--- src/rtl/piso_serializer.sv ---
// ---------------------------------------------------------------------------
// piso_serializer
//
// Parallel-in / serial-out transmitter. One WIDTH-bit word is taken per
// valid/ready handshake and shifted out one bit per clk, framed by ser_frame
// and terminated by a single-cycle ser_last pulse. A word accepted on the
// final cycle of a frame follows with no idle gap.
//
// Parameters
//   WIDTH      data bits per frame (>= 2)
//   MSB_FIRST  1: in_data[WIDTH-1] goes out first; 0: in_data[0] first
//
// Ports
//   clk        single clock, all state changes on posedge
//   rst_n      asynchronous active-low reset
//   in_valid   in_data holds a word to send
//   in_data    word to serialize, sampled only on handshake
//   in_ready   block can accept a word this cycle
//   ser_out    serial data bit (registered)
//   ser_frame  high on every cycle ser_out carries a frame bit (registered)
//   ser_last   high on the final bit of a frame (registered)
//
// Build option
//   SERIALIZER_PARITY_EN  when defined, each frame carries one extra even
//                         parity bit (^word) after the last data bit, and
//                         ser_last / in_ready mark that parity cycle.
// ---------------------------------------------------------------------------
module piso_serializer #(
  parameter int WIDTH     = 8,
  parameter bit MSB_FIRST = 1'b1
) (
  input  logic             clk,
  input  logic             rst_n,
  input  logic             in_valid,
  input  logic [WIDTH-1:0] in_data,
  output logic             in_ready,
  output logic             ser_out,
  output logic             ser_frame,
  output logic             ser_last
);

  localparam int CW   = $clog2(WIDTH) + 1;
  // Bit position of the shift register that is currently on the wire.
  localparam int HEAD = MSB_FIRST ? WIDTH - 1 : 0;

  localparam logic [1:0] IDLE   = 2'd0;
  localparam logic [1:0] SHIFT  = 2'd1;
`ifdef SERIALIZER_PARITY_EN
  localparam logic [1:0] PARITY = 2'd2;
`endif

  logic [1:0]       state_reg, state_next;
  logic [WIDTH-1:0] shift_reg, shift_next;
  logic [WIDTH-1:0] shifted;
  logic [CW-1:0]    count_reg, count_next;
  logic             frame_reg, frame_next;
  logic             last_reg, last_next;
`ifdef SERIALIZER_PARITY_EN
  logic             parity_reg, parity_next;
`endif

  logic accept;
  logic last_data;
  logic frame_end;

  // The shift register always holds the bit on the wire at HEAD, so ser_out
  // is a direct flop output; idle and reset leave the register cleared.
  assign ser_out   = shift_reg[HEAD];
  assign ser_frame = frame_reg;
  assign ser_last  = last_reg;

  // last_reg is high exactly on the final cycle of a frame, which is also
  // the only non-idle cycle in which a new word may be taken.
  assign in_ready  = (state_reg == IDLE) || last_reg;
  assign accept    = in_valid && in_ready;
  assign last_data = (state_reg == SHIFT) && (count_reg == CW'(WIDTH - 1));

`ifdef SERIALIZER_PARITY_EN
  assign frame_end = (state_reg == PARITY);
`else
  assign frame_end = last_data;
`endif

  // Register contents moved one place toward HEAD, zero filled.
  genvar gi;
  generate
    for (gi = 0; gi < WIDTH; gi++) begin : g_shift
      if (MSB_FIRST) begin : g_msb
        if (gi == 0) begin : g_fill
          assign shifted[gi] = 1'b0;
        end else begin : g_move
          assign shifted[gi] = shift_reg[gi-1];
        end
      end else begin : g_lsb
        if (gi == WIDTH - 1) begin : g_fill
          assign shifted[gi] = 1'b0;
        end else begin : g_move
          assign shifted[gi] = shift_reg[gi+1];
        end
      end
    end
  endgenerate

  always_comb begin
    state_next  = state_reg;
    shift_next  = shift_reg;
    count_next  = count_reg;
    frame_next  = frame_reg;
    last_next   = last_reg;
`ifdef SERIALIZER_PARITY_EN
    parity_next = parity_reg;
`endif

    if ((state_reg == IDLE) || frame_end) begin
      if (accept) begin
        // Load puts the first bit on the wire on the very next cycle.
        state_next  = SHIFT;
        shift_next  = in_data;
        count_next  = '0;
        frame_next  = 1'b1;
        last_next   = 1'b0;
`ifdef SERIALIZER_PARITY_EN
        parity_next = ^in_data;
`endif
      end else begin
        state_next = IDLE;
        shift_next = '0;
        count_next = '0;
        frame_next = 1'b0;
        last_next  = 1'b0;
      end
    end else if (state_reg == SHIFT) begin
`ifdef SERIALIZER_PARITY_EN
      if (last_data) begin
        state_next       = PARITY;
        shift_next       = '0;
        shift_next[HEAD] = parity_reg;
        count_next       = '0;
        last_next        = 1'b1;
      end else begin
        shift_next = shifted;
        count_next = count_reg + 1'b1;
        last_next  = 1'b0;
      end
`else
      shift_next = shifted;
      count_next = count_reg + 1'b1;
      // Raise ser_last as the final data bit moves onto the wire.
      last_next  = (count_reg == CW'(WIDTH - 2));
`endif
    end
  end

  always_ff @(posedge clk or negedge rst_n) begin
    if (!rst_n) begin
      state_reg  <= IDLE;
      shift_reg  <= '0;
      count_reg  <= '0;
      frame_reg  <= 1'b0;
      last_reg   <= 1'b0;
`ifdef SERIALIZER_PARITY_EN
      parity_reg <= 1'b0;
`endif
    end else begin
      state_reg  <= state_next;
      shift_reg  <= shift_next;
      count_reg  <= count_next;
      frame_reg  <= frame_next;
      last_reg   <= last_next;
`ifdef SERIALIZER_PARITY_EN
      parity_reg <= parity_next;
`endif
    end
  end

endmodule

--- config.mk ---
export PLATFORM = ihp-sg13g2
export DESIGN_NAME = piso_serializer
export DESIGN_NICKNAME = d
export VERILOG_FILES = /design/src/rtl/piso_serializer.sv
export SDC_FILE = /design/constraint.sdc
export NUM_CORES = 1
export LEC_CHECK = 0
export BUFFER_PORTS_ARGS = -buffer_cell sg13g2_buf_2
export CORE_AREA = 30 30 93 96
export CTS_CLUSTER_DIAMETER = 40
export DETAILED_ROUTE_END_ITERATION = 10
export DIE_AREA = 0 0 123 126
export GPL_TIMING_DRIVEN = 0
export HOLD_SLACK_MARGIN = 0.15
export SLEW_MARGIN = 20
export SYNTH_ARGS = -nofsm -noshare
export SYNTH_HDL_FRONTEND = slang
export SYNTH_SLANG_ARGS = --single-unit
--- constraint.sdc ---
create_clock -name clk -period 1.63 [get_ports clk]
set_input_delay 0.326 -clock clk [delete_from_list [all_inputs] [get_ports clk]]
set_output_delay 0.326 -clock clk [all_outputs]
set_load 0.05 [all_outputs]
* Word level (Yosys, flattened, before mapping)
Index checks and enable logic that the tools add are counted.
Cells by class: reductions and logical operators 6, add/subtract/negate cells 1, equality and inequality tests 3, mux-type cells 9
Operator list (count):
- $mux W8 | 3
- $eq A4 B3 Y1 const B | 2
- $mux W4 | 2
- $add A4 B1 Y4 const B | 1
- $mux W1 | 4
- $eq A2 B1 Y1 const B | 1
- $logic_and A1 B1 Y1 | 2
- $logic_not A2 Y1 | 1
- $logic_or A1 B1 Y1 | 2
- $reduce_bool A2 Y1 | 1
Storage, ports and cells: bits of input ports 11, flip-flop bits (word level) 16, logic and storage cells 24, output and inout port bits 4

* Logic depth before layout (Yosys ltp)
Gate-level depths: netlist (run 1).
depth in word-level cells 5, depth in mapped cells 4, depth with buffers taken out 3

* Worst setup path after synthesis (run 1)
OpenSTA, ideal clock, no wires.
path type register -> register, start point register, netlist name ser_frame, end point register shift_reg[1], data required time 1507 ps, path buffers 1, setup slack 665 ps, period minus slack after synthesis 965 ps, arrival time 842 ps, stages on the path, launching flop included 5, library setup time 123 ps, cell sequence dfrbpq_1 nand2b_1 buf_2 and3_1 mux2_2
RTL lines:
- to (signal assigned) | RTL line 166 | shift_reg <= shift_next;
- to (decl) | RTL line 53 | logic [WIDTH-1:0] shift_reg, shift_next;

==> results of run 1 <==
## area by class of cell
type                            count  area [µm²]  share of cell area
Clock buffer                        3        27.2              0.0210
Multi-Input combinational cell     29         388               0.300
Inverter                            1        5.44             0.00421
Timing Repair Buffer               19         163               0.126
Sequential cell                    14         686               0.530
Buffer                              2        23.6              0.0182
## synthesized netlist by cell type
| library cell | number | area (µm²) |
|---|---|---|
| nand2_1 | 2 | 14.5 |
| buf_4 | 1 | 14.5 |
| o21ai_1 | 1 | 9.07 |
| nand2_2 | 1 | 10.9 |
| buf_2 | 1 | 9.07 |
| mux2_2 | 7 | 140 |
| xnor2_1 | 1 | 14.5 |
| nor2b_1 | 1 | 9.07 |
| xor2_1 | 1 | 14.5 |
| inv_1 | 1 | 5.44 |
| and4_1 | 2 | 29.0 |
| and2_1 | 2 | 18.1 |
| and3_1 | 8 | 102 |
| nand3_1 | 1 | 9.07 |
| nand2b_1 | 2 | 18.1 |
| dfrbpq_1 | 14 | 686 |
## final timing paths
kind / end / slack (ps) / cells after the start
setup reg to reg: shift_reg[6]$_DFF_PN0_ / 560 / 5
hold / removal: shift_reg[0]$_DFF_PN0_ / 300 / 2
setup / recovery: in_ready / 390 / 4
max in group asynchronous: ser_frame$_DFFE_PN0P_ / 1050 / 2
hold reg to reg: count_reg[3]$_DFF_PN0_ / 300 / 1
min in group asynchronous: ser_last$_DFF_PN0_ / 510 / 2
## power breakdown
part / internal, µW / switching [µW]
registers: 594 / 43.7
logic: 176 / 170
clock network: 37.1 / 66.4
## cells by family after synthesis
logic type      after synthesis
compound gates                1
buf+inv                       3
mux                           7
flops                        14
xor+xnor                      2
simple gates                 19
## metal layers
metal	track usage	part of all wire	wire [µm]
Metal5	0	0	0
Metal3	0.0288	0.46	876
Metal2	0.0427	0.53	1010
Metal4	0	0.0026	5
## stage by stage
step	utilization	total power, µW
3_3_place_gp	0.307	979
4_1_cts	0.323	1100
3_5_place_dp	0.316	998
5_1_grt	0.323	1140
2_1_floorplan	-	902
6_report	0.323	1090
## cell usage in the layout, fill, tap and decap left out
cell       n
nand3_1    1
buf_2     18
buf_4      1
and2_1     2
nand2_1    2
nand2_2    1
dfrbpq_1  14
xor2_1     1
o21ai_1    1
and4_1     2
mux2_2     7
buf_1      5
nand2b_1   2
xnor2_1    1
inv_1      1
and3_1     8
nor2b_1    1
## critical path, delay by kind of cell, from the launching register on
kind	cells	cell delay [ps]
AND/OR/NAND/NOR	1	80
flip-flops	1	260
buffers and inverters	3	400
==> impl_metrics.py, run 1 <==
metrics = {
    "global_routing": {
        "antenna_found_initial": 0,
        "track_usage": 0.0175,
        "grt_pass1_wl_mm": 2.85,
        "overflow": 0,
        "grt_max_degree": 9,
        "grt_pass1_vias": 452,
    },
    "pwr": {
        "peakVddDrop_uv": 3390,
        "power_per_cell_area_nw_per_um2": 840,
        "leakagePower_uw": 0.175,
    },
    "timing": {
        "min_period_ps": 1240,
        "rsz0062_at_grt": "no",
        "relSlewSlack": 0.912,
        "hold_ws_ps": 296,
        "post-route-period-util": 0.760,
        "finalSetupTns_ps": 0,
        "worstMarginPinSlew_ps": 220,
        "final_max_slew_viol_count": 0,
        "drv_fanout": 0,
        "fmax_mhz": 807,
        "finalClockSkew_ps": 0.480,
        "setup_violations": 0,
        "setup_ws_ps": 391,
        "hold_violations": 0,
    },
    "detailed_routing": {
        "drt_pass1_iterations": 4,
        "drt.antenna.violating_nets": 0,
        "post-route-drc-count": 0,
        "drtIter0Drc": 30,
        "vias_per_cell": 5.88,
        "post_drt_wl_per_cell_um": 27.9,
        "vias": 400,
        "wirelength_mm": 1.90,
    },
    "die": {
        "design.core.area_um2": 4010,
        "initial_core_util": 0.275,
        "row_count": 17,
        "io_pins": 15,
        "die_h_um": 126,
        "die_area_um2": 15500,
        "die_w_um": 123,
        "tapCellCount": 0,
    },
    "clock_network": {
        "clk_pin_slew_ps": 70,
        "cts_hold_buf": 0,
        "cts-root-buf": "buf_2",
        "clock-sinks": 14,
        "post-cts-setup-buffers": 0,
        "cts_inserted_buffers": 3,
        "clk_latency_ps": 180,
        "cts_max_path_buffers": 2,
        "htreeDepth": 1,
        "cts_tree": "built",
        "cts_resized": 0,
    },
    "worst_setup_path": {
        "cp.required_ps": 1300,
        "end_kind": "output port",
        "startpoint": "ser_frame$_DFFE_PN0P_",
        "worst-path-max-fanout": 8,
        "critPathSlowestCell": "dfrbpq_1",
        "startpoint_type": "register",
        "cpMostUsedCell": "buf_2",
        "path_class": "register to output port",
        "path_cells": "nand2b_1 -> buf_2 -> buf_1 -> buf_2",
        "cp.arrival_ps": 910,
        "crit_path_max_incr_delay_ps": 260,
        "r2r_start": "count_reg[0]$_DFF_PN0_",
    },
    "job": {
        "maxCapViolations": 0,
    },
    "logic_synthesis": {
        "synthesis.area_um2": 1100,
        "yosys_register_bits": 14,
        "synth-simple-area-share": 0.191,
        "muxShareOfSynthArea": 0.127,
        "synth_comb_area_leader": "simple AND/OR/NAND/NOR gates",
        "yosysWarnings": 1,
        "synthCells": 46,
        "yosysUniqueCellTypes": 16,
        "synth-compound-area-share": 0.00822,
        "synth_fp_nets": 57,
        "ys_seq_area_frac": 0.622,
        "syn_area_per_cell_um2": 24.0,
        "synth_xor_area_frac": 0.0263,
    },
    "cells_and_area": {
        "syn_to_final_growth_pct": 17.3,
        "nets": 81,
        "finalNonFillerCells": 68,
        "fin_area_um2": 1290,
        "drive_gt1_frac": 0.397,
        "antennaDiodeCount": 0,
        "fillerInstances": 270,
        "largest_reg_flops": 8,
    },
    "run_status": {
        "status": "complete, no violations",
    },
    "min_path": {
        "hold_start": "in_data[0]",
        "hold_class": "input pin to register",
    },
    "placement": {
        "io_buffer_count": 14,
        "place_congestion": 0.500,
        "dp.final_hpwl_mm": 1.54,
        "place_inst": 65,
        "placed_area_um2": 1270,
        "place_ws_ps": 571,
    },
}
Power figures use the tool's default switching activity.
==> inputs of run 2 (changes only) <==
- ABC_AREA: not set -> 1
- clock period: 1.63 -> 1.1 ns (I/O delays scaled with it)
==> impl_metrics.py, run 2 <==
metrics = {
    "run_status": {
        "status": "complete, no violations",
    },
    "clock_network": {
        "cts_resized": 0,
        "clock-sinks": 14,
        "cts-root-buf": "buf_2",
        "cts_hold_buf": 0,
        "post-cts-setup-buffers": 0,
        "htreeDepth": 1,
        "cts_tree": "built",
        "cts_inserted_buffers": 3,
        "cts_max_path_buffers": 2,
        "clk_latency_ps": 170,
        "clk_pin_slew_ps": 70,
    },
    "worst_setup_path": {
        "cpMostUsedCell": "nand2_1",
        "crit_family": "buffers and inverters",
        "end_kind": "register",
        "path_cells": "a21oi_2 -> nor2_2 -> buf_1 -> inv_4 -> nand2_1 -> nand2_1",
        "path_class": "register to register",
        "worst-path-max-fanout": 8,
        "critPathSlowestCell": "dfrbpq_1",
        "crit_path_max_incr_delay_ps": 240,
        "cp.required_ps": 1170,
        "startpoint_type": "register",
        "rrSetupSlack_ps": 210,
        "cp.arrival_ps": 960,
        "cp.buffers_inverters": 2,
    },
    "detailed_routing": {
        "vias_per_cell": 5.29,
        "drt_pass1_iterations": 3,
        "vias": 418,
        "wirelength_mm": 1.85,
        "wl_metal3_um": 790,
        "drtIter0Drc": 31,
        "drt.antenna.violating_nets": 0,
        "post_drt_wl_per_cell_um": 23.4,
        "post-route-drc-count": 0,
        "wl_metal4_um": 5,
        "wl_metal2_mm": 1.06,
    },
    "timing": {
        "setup_violations": 0,
        "rsz0062_at_grt": "no",
        "min_period_ps": 892,
        "finalSetupTns_ps": 0,
        "finalClockSkew_ps": 3.04,
        "fmax_mhz": 1120,
        "worstMarginPinSlew_ps": 224,
        "drv_fanout": 0,
        "hold_violations": 0,
        "final_max_slew_viol_count": 0,
        "relSlewSlack": 0.911,
        "post-route-period-util": 0.811,
    },
    "die": {
        "initial_core_util": 0.263,
        "row_count": 17,
        "die_w_um": 123,
        "die_h_um": 126,
        "design.core.area_um2": 4010,
        "tapCellCount": 0,
        "io_pins": 15,
        "die_area_um2": 15500,
    },
    "cells_and_area": {
        "antennaDiodeCount": 0,
        "largest_reg_flops": 8,
        "layout_common_cells": "buf_2 (18), nand2_1 (16), dfrbpq_1 (14)",
        "drive_gt1_frac": 0.316,
        "final_common_cell": "buf_2",
        "multiInputGateArea_um2": 318,
        "nets": 92,
        "fillerInstances": 277,
        "utilization": 0.310,
        "syn_to_final_growth_pct": 17.7,
        "seqCellArea_um2": 686,
    },
    "pwr": {
        "swShare": 0.305,
        "p_int_uw": 1100,
        "leakagePower_uw": 0.176,
        "power.switching_uw": 484,
        "power_per_cell_area_nw_per_um2": 1280,
        "clockPowerShare": 0.095,
        "p_total_uw": 1580,
        "seq_power_share": 0.602,
        "peakVddDrop_uv": 6290,
        "comb_power_share": 0.303,
    },
    "logic_synthesis": {
        "synthTopCellsByArea": "dfrbpq_1 (65%), nand2_1 (12%), nand3_1 (6.0%)",
        "synth_top_flop_cell": "dfrbpq_1",
        "synth-compound-area-share": 0.0448,
        "synth.most_common_cell": "nand2_1",
        "synth.largest_area_cell": "dfrbpq_1",
        "ys_seq_area_frac": 0.651,
        "yosysUniqueCellTypes": 16,
        "yosysWarnings": 1,
        "synthCells": 58,
        "muxShareOfSynthArea": 0,
        "synth-simple-area-share": 0.253,
        "synthesis.area_um2": 1050,
        "synth_top_area_share": 0.651,
        "synth_comb_area_leader": "simple AND/OR/NAND/NOR gates",
        "yosys_register_bits": 14,
        "syn_area_per_cell_um2": 18.2,
        "synth_fp_nets": 69,
        "synth_common_cells": "nand2_1 (17), dfrbpq_1 (14), nand3_1 (7)",
        "synth_xor_area_frac": 0,
    },
    "placement": {
        "dp.final_hpwl_mm": 1.52,
        "io_buffer_count": 14,
        "place_congestion": 0.491,
    },
    "global_routing": {
        "overflow": 0,
        "grt_pass1_vias": 490,
        "track_usage": 0.0178,
        "grt_pass1_wl_mm": 2.93,
        "antenna_found_initial": 0,
        "grt_max_degree": 9,
    },
    "job": {
        "maxCapViolations": 0,
    },
    "min_path": {
        "hold_class": "input pin to register",
    },
}
==> run 2: changes by cell type in the layout (fill, tap and decap cells not counted), sizes merged, moves of 2 or more <==
cell | previous run | this run
nand2 | 3 | 17
and3 | 8 | 1
mux2 | 7 | 0
nand3 | 1 | 7
inv | 1 | 6
nor2 | 0 | 5
a21oi | 0 | 3
and4 | 2 | 0
buf | 24 | 22
==> run 2: per-stage QoR <==
step	hold slack, ps	cell area, µm²	cells	setup WS [ps]
after detailed placement	256	1210	76	203
after global placement	256	1180	72	292
after global routing	190	1240	79	101
after CTS	186	1240	79	180
final	192	1240	79	208
after floorplan	246	1060	58	78.7
==> run 2: power by group through the flow <==
stage / Sequential, µW / Clock, µW / Combinational [µW]
floorplan: 1020 / 0 / 281
global placement: 964 / 0 / 473
detailed placement: 971 / 0 / 494
CTS: 955 / 157 / 495
global route: 961 / 169 / 538
finish: 954 / 151 / 480
==> run 2: cell families after synthesis <==
group	count (synthesis)
and+or+nand+nor	33
DFF	14
buffers and inverters	7
AOI/OAI and AO/OA	4
==> run 2: worst paths after layout <==
kind                                   startpoint                endpoint  depth (start not counted)
setup / recovery           count_reg[0]$_DFF_PN0_  shift_reg[3]$_DFF_PN0_                          6
hold / removal                         in_data[0]  shift_reg[0]$_DFF_PN0_                          2
setup reg to reg           count_reg[0]$_DFF_PN0_  shift_reg[3]$_DFF_PN0_                          6
hold reg to reg            count_reg[3]$_DFF_PN0_      ser_last$_DFF_PN0_                          1
max in group asynchronous                   rst_n  count_reg[2]$_DFF_PN0_                          2
min in group asynchronous                   rst_n  count_reg[0]$_DFF_PN0_                          2
==> run 2: cell type report <==
cell class / instances / area share
flip-flops and latches: 14 / 0.553
clock buffers: 3 / 0.0219
plain buffers: 1 / 0.00731
multi-input cells: 37 / 0.256
repair buffers: 18 / 0.126
inverters: 6 / 0.0365
==> run 2: routing by layer <==
layer	global-route usage	part of all wire
Metal4	0	0.0027
Metal2	0.0484	0.57
Metal5	0	0
Metal3	0.0257	0.43
==> inputs of run 3 (changes only) <==
- clock period: 1.1 -> 0.9 ns (I/O delays scaled with it)
==> impl_metrics.py, run 3 (synthesis gave the netlist of run 2 again) <==
metrics = {
    "run_status": {
        "status": "complete, no violations",
    },
    "timing": {
        "final_max_slew_viol_count": 0,
        "drv_fanout": 0,
        "worstMarginPinSlew_ps": 209,
        "finalClockSkew_ps": 4.47,
        "fmax_mhz": 1250,
        "relSlewSlack": 0.917,
        "setup_violations": 0,
        "finalSetupTns_ps": 0,
        "setup_ws_ps": 98.5,
        "post-route-period-util": 0.891,
        "rsz0062_at_grt": "no",
        "hold_violations": 0,
        "min_period_ps": 801,
    },
    "worst_setup_path": {
        "rr_worst_depth": 6,
        "r2r_end": "shift_reg[1]$_DFF_PN0_",
        "cp.arrival_ps": 870,
        "rrSetupSlack_ps": 100,
        "startpoint_type": "register",
        "r2r_start": "count_reg[0]$_DFF_PN0_",
        "end_kind": "register",
        "worst-path-max-fanout": 8,
        "cp.required_ps": 970,
        "path_class": "register to register",
    },
    "min_path": {
        "min_path_cells": 3,
        "min_to": "shift_reg[3]$_DFF_PN0_",
        "hold_class": "input pin to register",
        "hold_start": "in_data[3]",
    },
    "detailed_routing": {
        "wirelength_mm": 1.88,
        "wl_metal2_mm": 1.14,
        "drt_pass1_iterations": 4,
        "post-route-drc-count": 0,
        "wl_metal3_um": 723,
        "vias": 415,
        "post_drt_wl_per_cell_um": 23.2,
        "drtIter0Drc": 14,
        "drt.antenna.violating_nets": 0,
        "wl_metal4_um": 18,
        "vias_per_cell": 5.12,
    },
    "clock_network": {
        "cts_max_path_buffers": 2,
        "htreeDepth": 1,
        "clk_latency_ps": 180,
        "cts-root-buf": "buf_2",
        "clk_pin_slew_ps": 80,
        "cts_inserted_buffers": 3,
        "clock-sinks": 14,
        "cts_tree": "built",
    },
    "placement": {
        "dp.final_hpwl_mm": 1.52,
        "placed_area_um2": 1220,
        "place_inst": 76,
        "place_congestion": 0.486,
        "io_buffer_count": 14,
        "place_ws_ps": 16.1,
    },
    "pwr": {
        "leakagePower_uw": 0.174,
        "swShare": 0.303,
        "clockPowerShare": 0.100,
        "p_int_uw": 1390,
        "p_total_uw": 1990,
        "seq_power_share": 0.588,
        "peakVddDrop_uv": 7600,
        "comb_power_share": 0.313,
        "power_per_cell_area_nw_per_um2": 1560,
        "power.switching_uw": 603,
    },
    "global_routing": {
        "grt_pass1_wl_mm": 2.87,
        "grt_pass1_vias": 423,
        "track_usage": 0.0174,
        "grt_max_degree": 9,
        "overflow": 0,
        "antenna_found_initial": 0,
    },
    "die": {
        "die_area_um2": 15500,
        "die_w_um": 123,
        "io_pins": 15,
        "initial_core_util": 0.263,
        "row_count": 17,
        "die_h_um": 126,
        "design.core.area_um2": 4010,
        "tapCellCount": 0,
    },
    "cells_and_area": {
        "layout_common_cells": "buf_2 (19), nand2_1 (16), dfrbpq_1 (12)",
        "finalNonFillerCells": 81,
        "syn_to_final_growth_pct": 21.2,
        "fillerInstances": 274,
        "fin_area_um2": 1280,
        "final_common_cell": "buf_2",
        "antennaDiodeCount": 0,
        "largest_reg_flops": 8,
        "nets": 93,
        "drive_gt1_frac": 0.358,
    },
    "job": {
        "maxCapViolations": 0,
    },
}
[run 3: per-stage QoR]
step	hold slack (ps)	utilization
2_1_floorplan	246	-
3_3_place_gp	251	0.296
3_5_place_dp	255	0.304
4_1_cts	152	0.317
5_1_grt	151	0.319
6_report	163	0.319
[run 3: power by group through the flow]
stage	registers, µW	clock network (µW)	logic (µW)
after floorplan	1260	0	342
after global placement	1190	0	571
after detailed placement	1190	0	608
after CTS	1170	209	616
after global routing	1180	224	681
final	1170	199	622
[run 3: worst max path at each step]
stage                                 startpoint                endpoint  slack (ps)
final                     count_reg[0]$_DFF_PN0_  shift_reg[1]$_DFF_PN0_         100
after global routing      count_reg[0]$_DFF_PN0_  shift_reg[1]$_DFF_PN0_           9
after CTS                     ser_last$_DFF_PN0_  shift_reg[1]$_DFF_PN0_          60
after detailed placement  count_reg[0]$_DFF_PN0_  shift_reg[1]$_DFF_PN0_          20
after global placement    count_reg[0]$_DFF_PN0_  shift_reg[2]$_DFF_PN0_         100
after floorplan            ser_frame$_DFFE_PN0P_  shift_reg[1]$_DFF_PN0_          10
[run 3: critical path: stages (launching register included)]
cell and delay [ps]:
dfrbpq_1 240, a21oi_2 90, nor2_2 100, buf_4 140, inv_4 50, nand2_1 40, nand2_1 50
[run 3: cell type report]
type | instances | area, µm² | area share
Buffer | 1 | 9.07 | 0.00710
Clock buffer | 4 | 34.5 | 0.0270
Inverter | 6 | 45.4 | 0.0355
Multi-Input combinational cell | 37 | 318 | 0.249
Sequential cell | 14 | 689 | 0.540
Timing Repair Buffer | 19 | 181 | 0.142
[run 3: routing by layer]
| metal | share of wire | vias up | GRT usage |
|---|---|---|---|
| Metal5 | 0 | - | 0 |
| Metal4 | 0.0096 | 0 | 0 |
| Metal3 | 0.38 | 8 | 0.0225 |
| Metal2 | 0.61 | 166 | 0.0508 |
| Metal1 | - | 241 | - |
[run 3: timing repair]
action	4_1_cts	5_1_grt
setup buffers	0	0
endpoints found under the hold margin	1	0
hold buffers	1	0
resized for setup	1	2
pin swaps	0	0
cloned	0	0
endpoints found under the setup margin	2	2
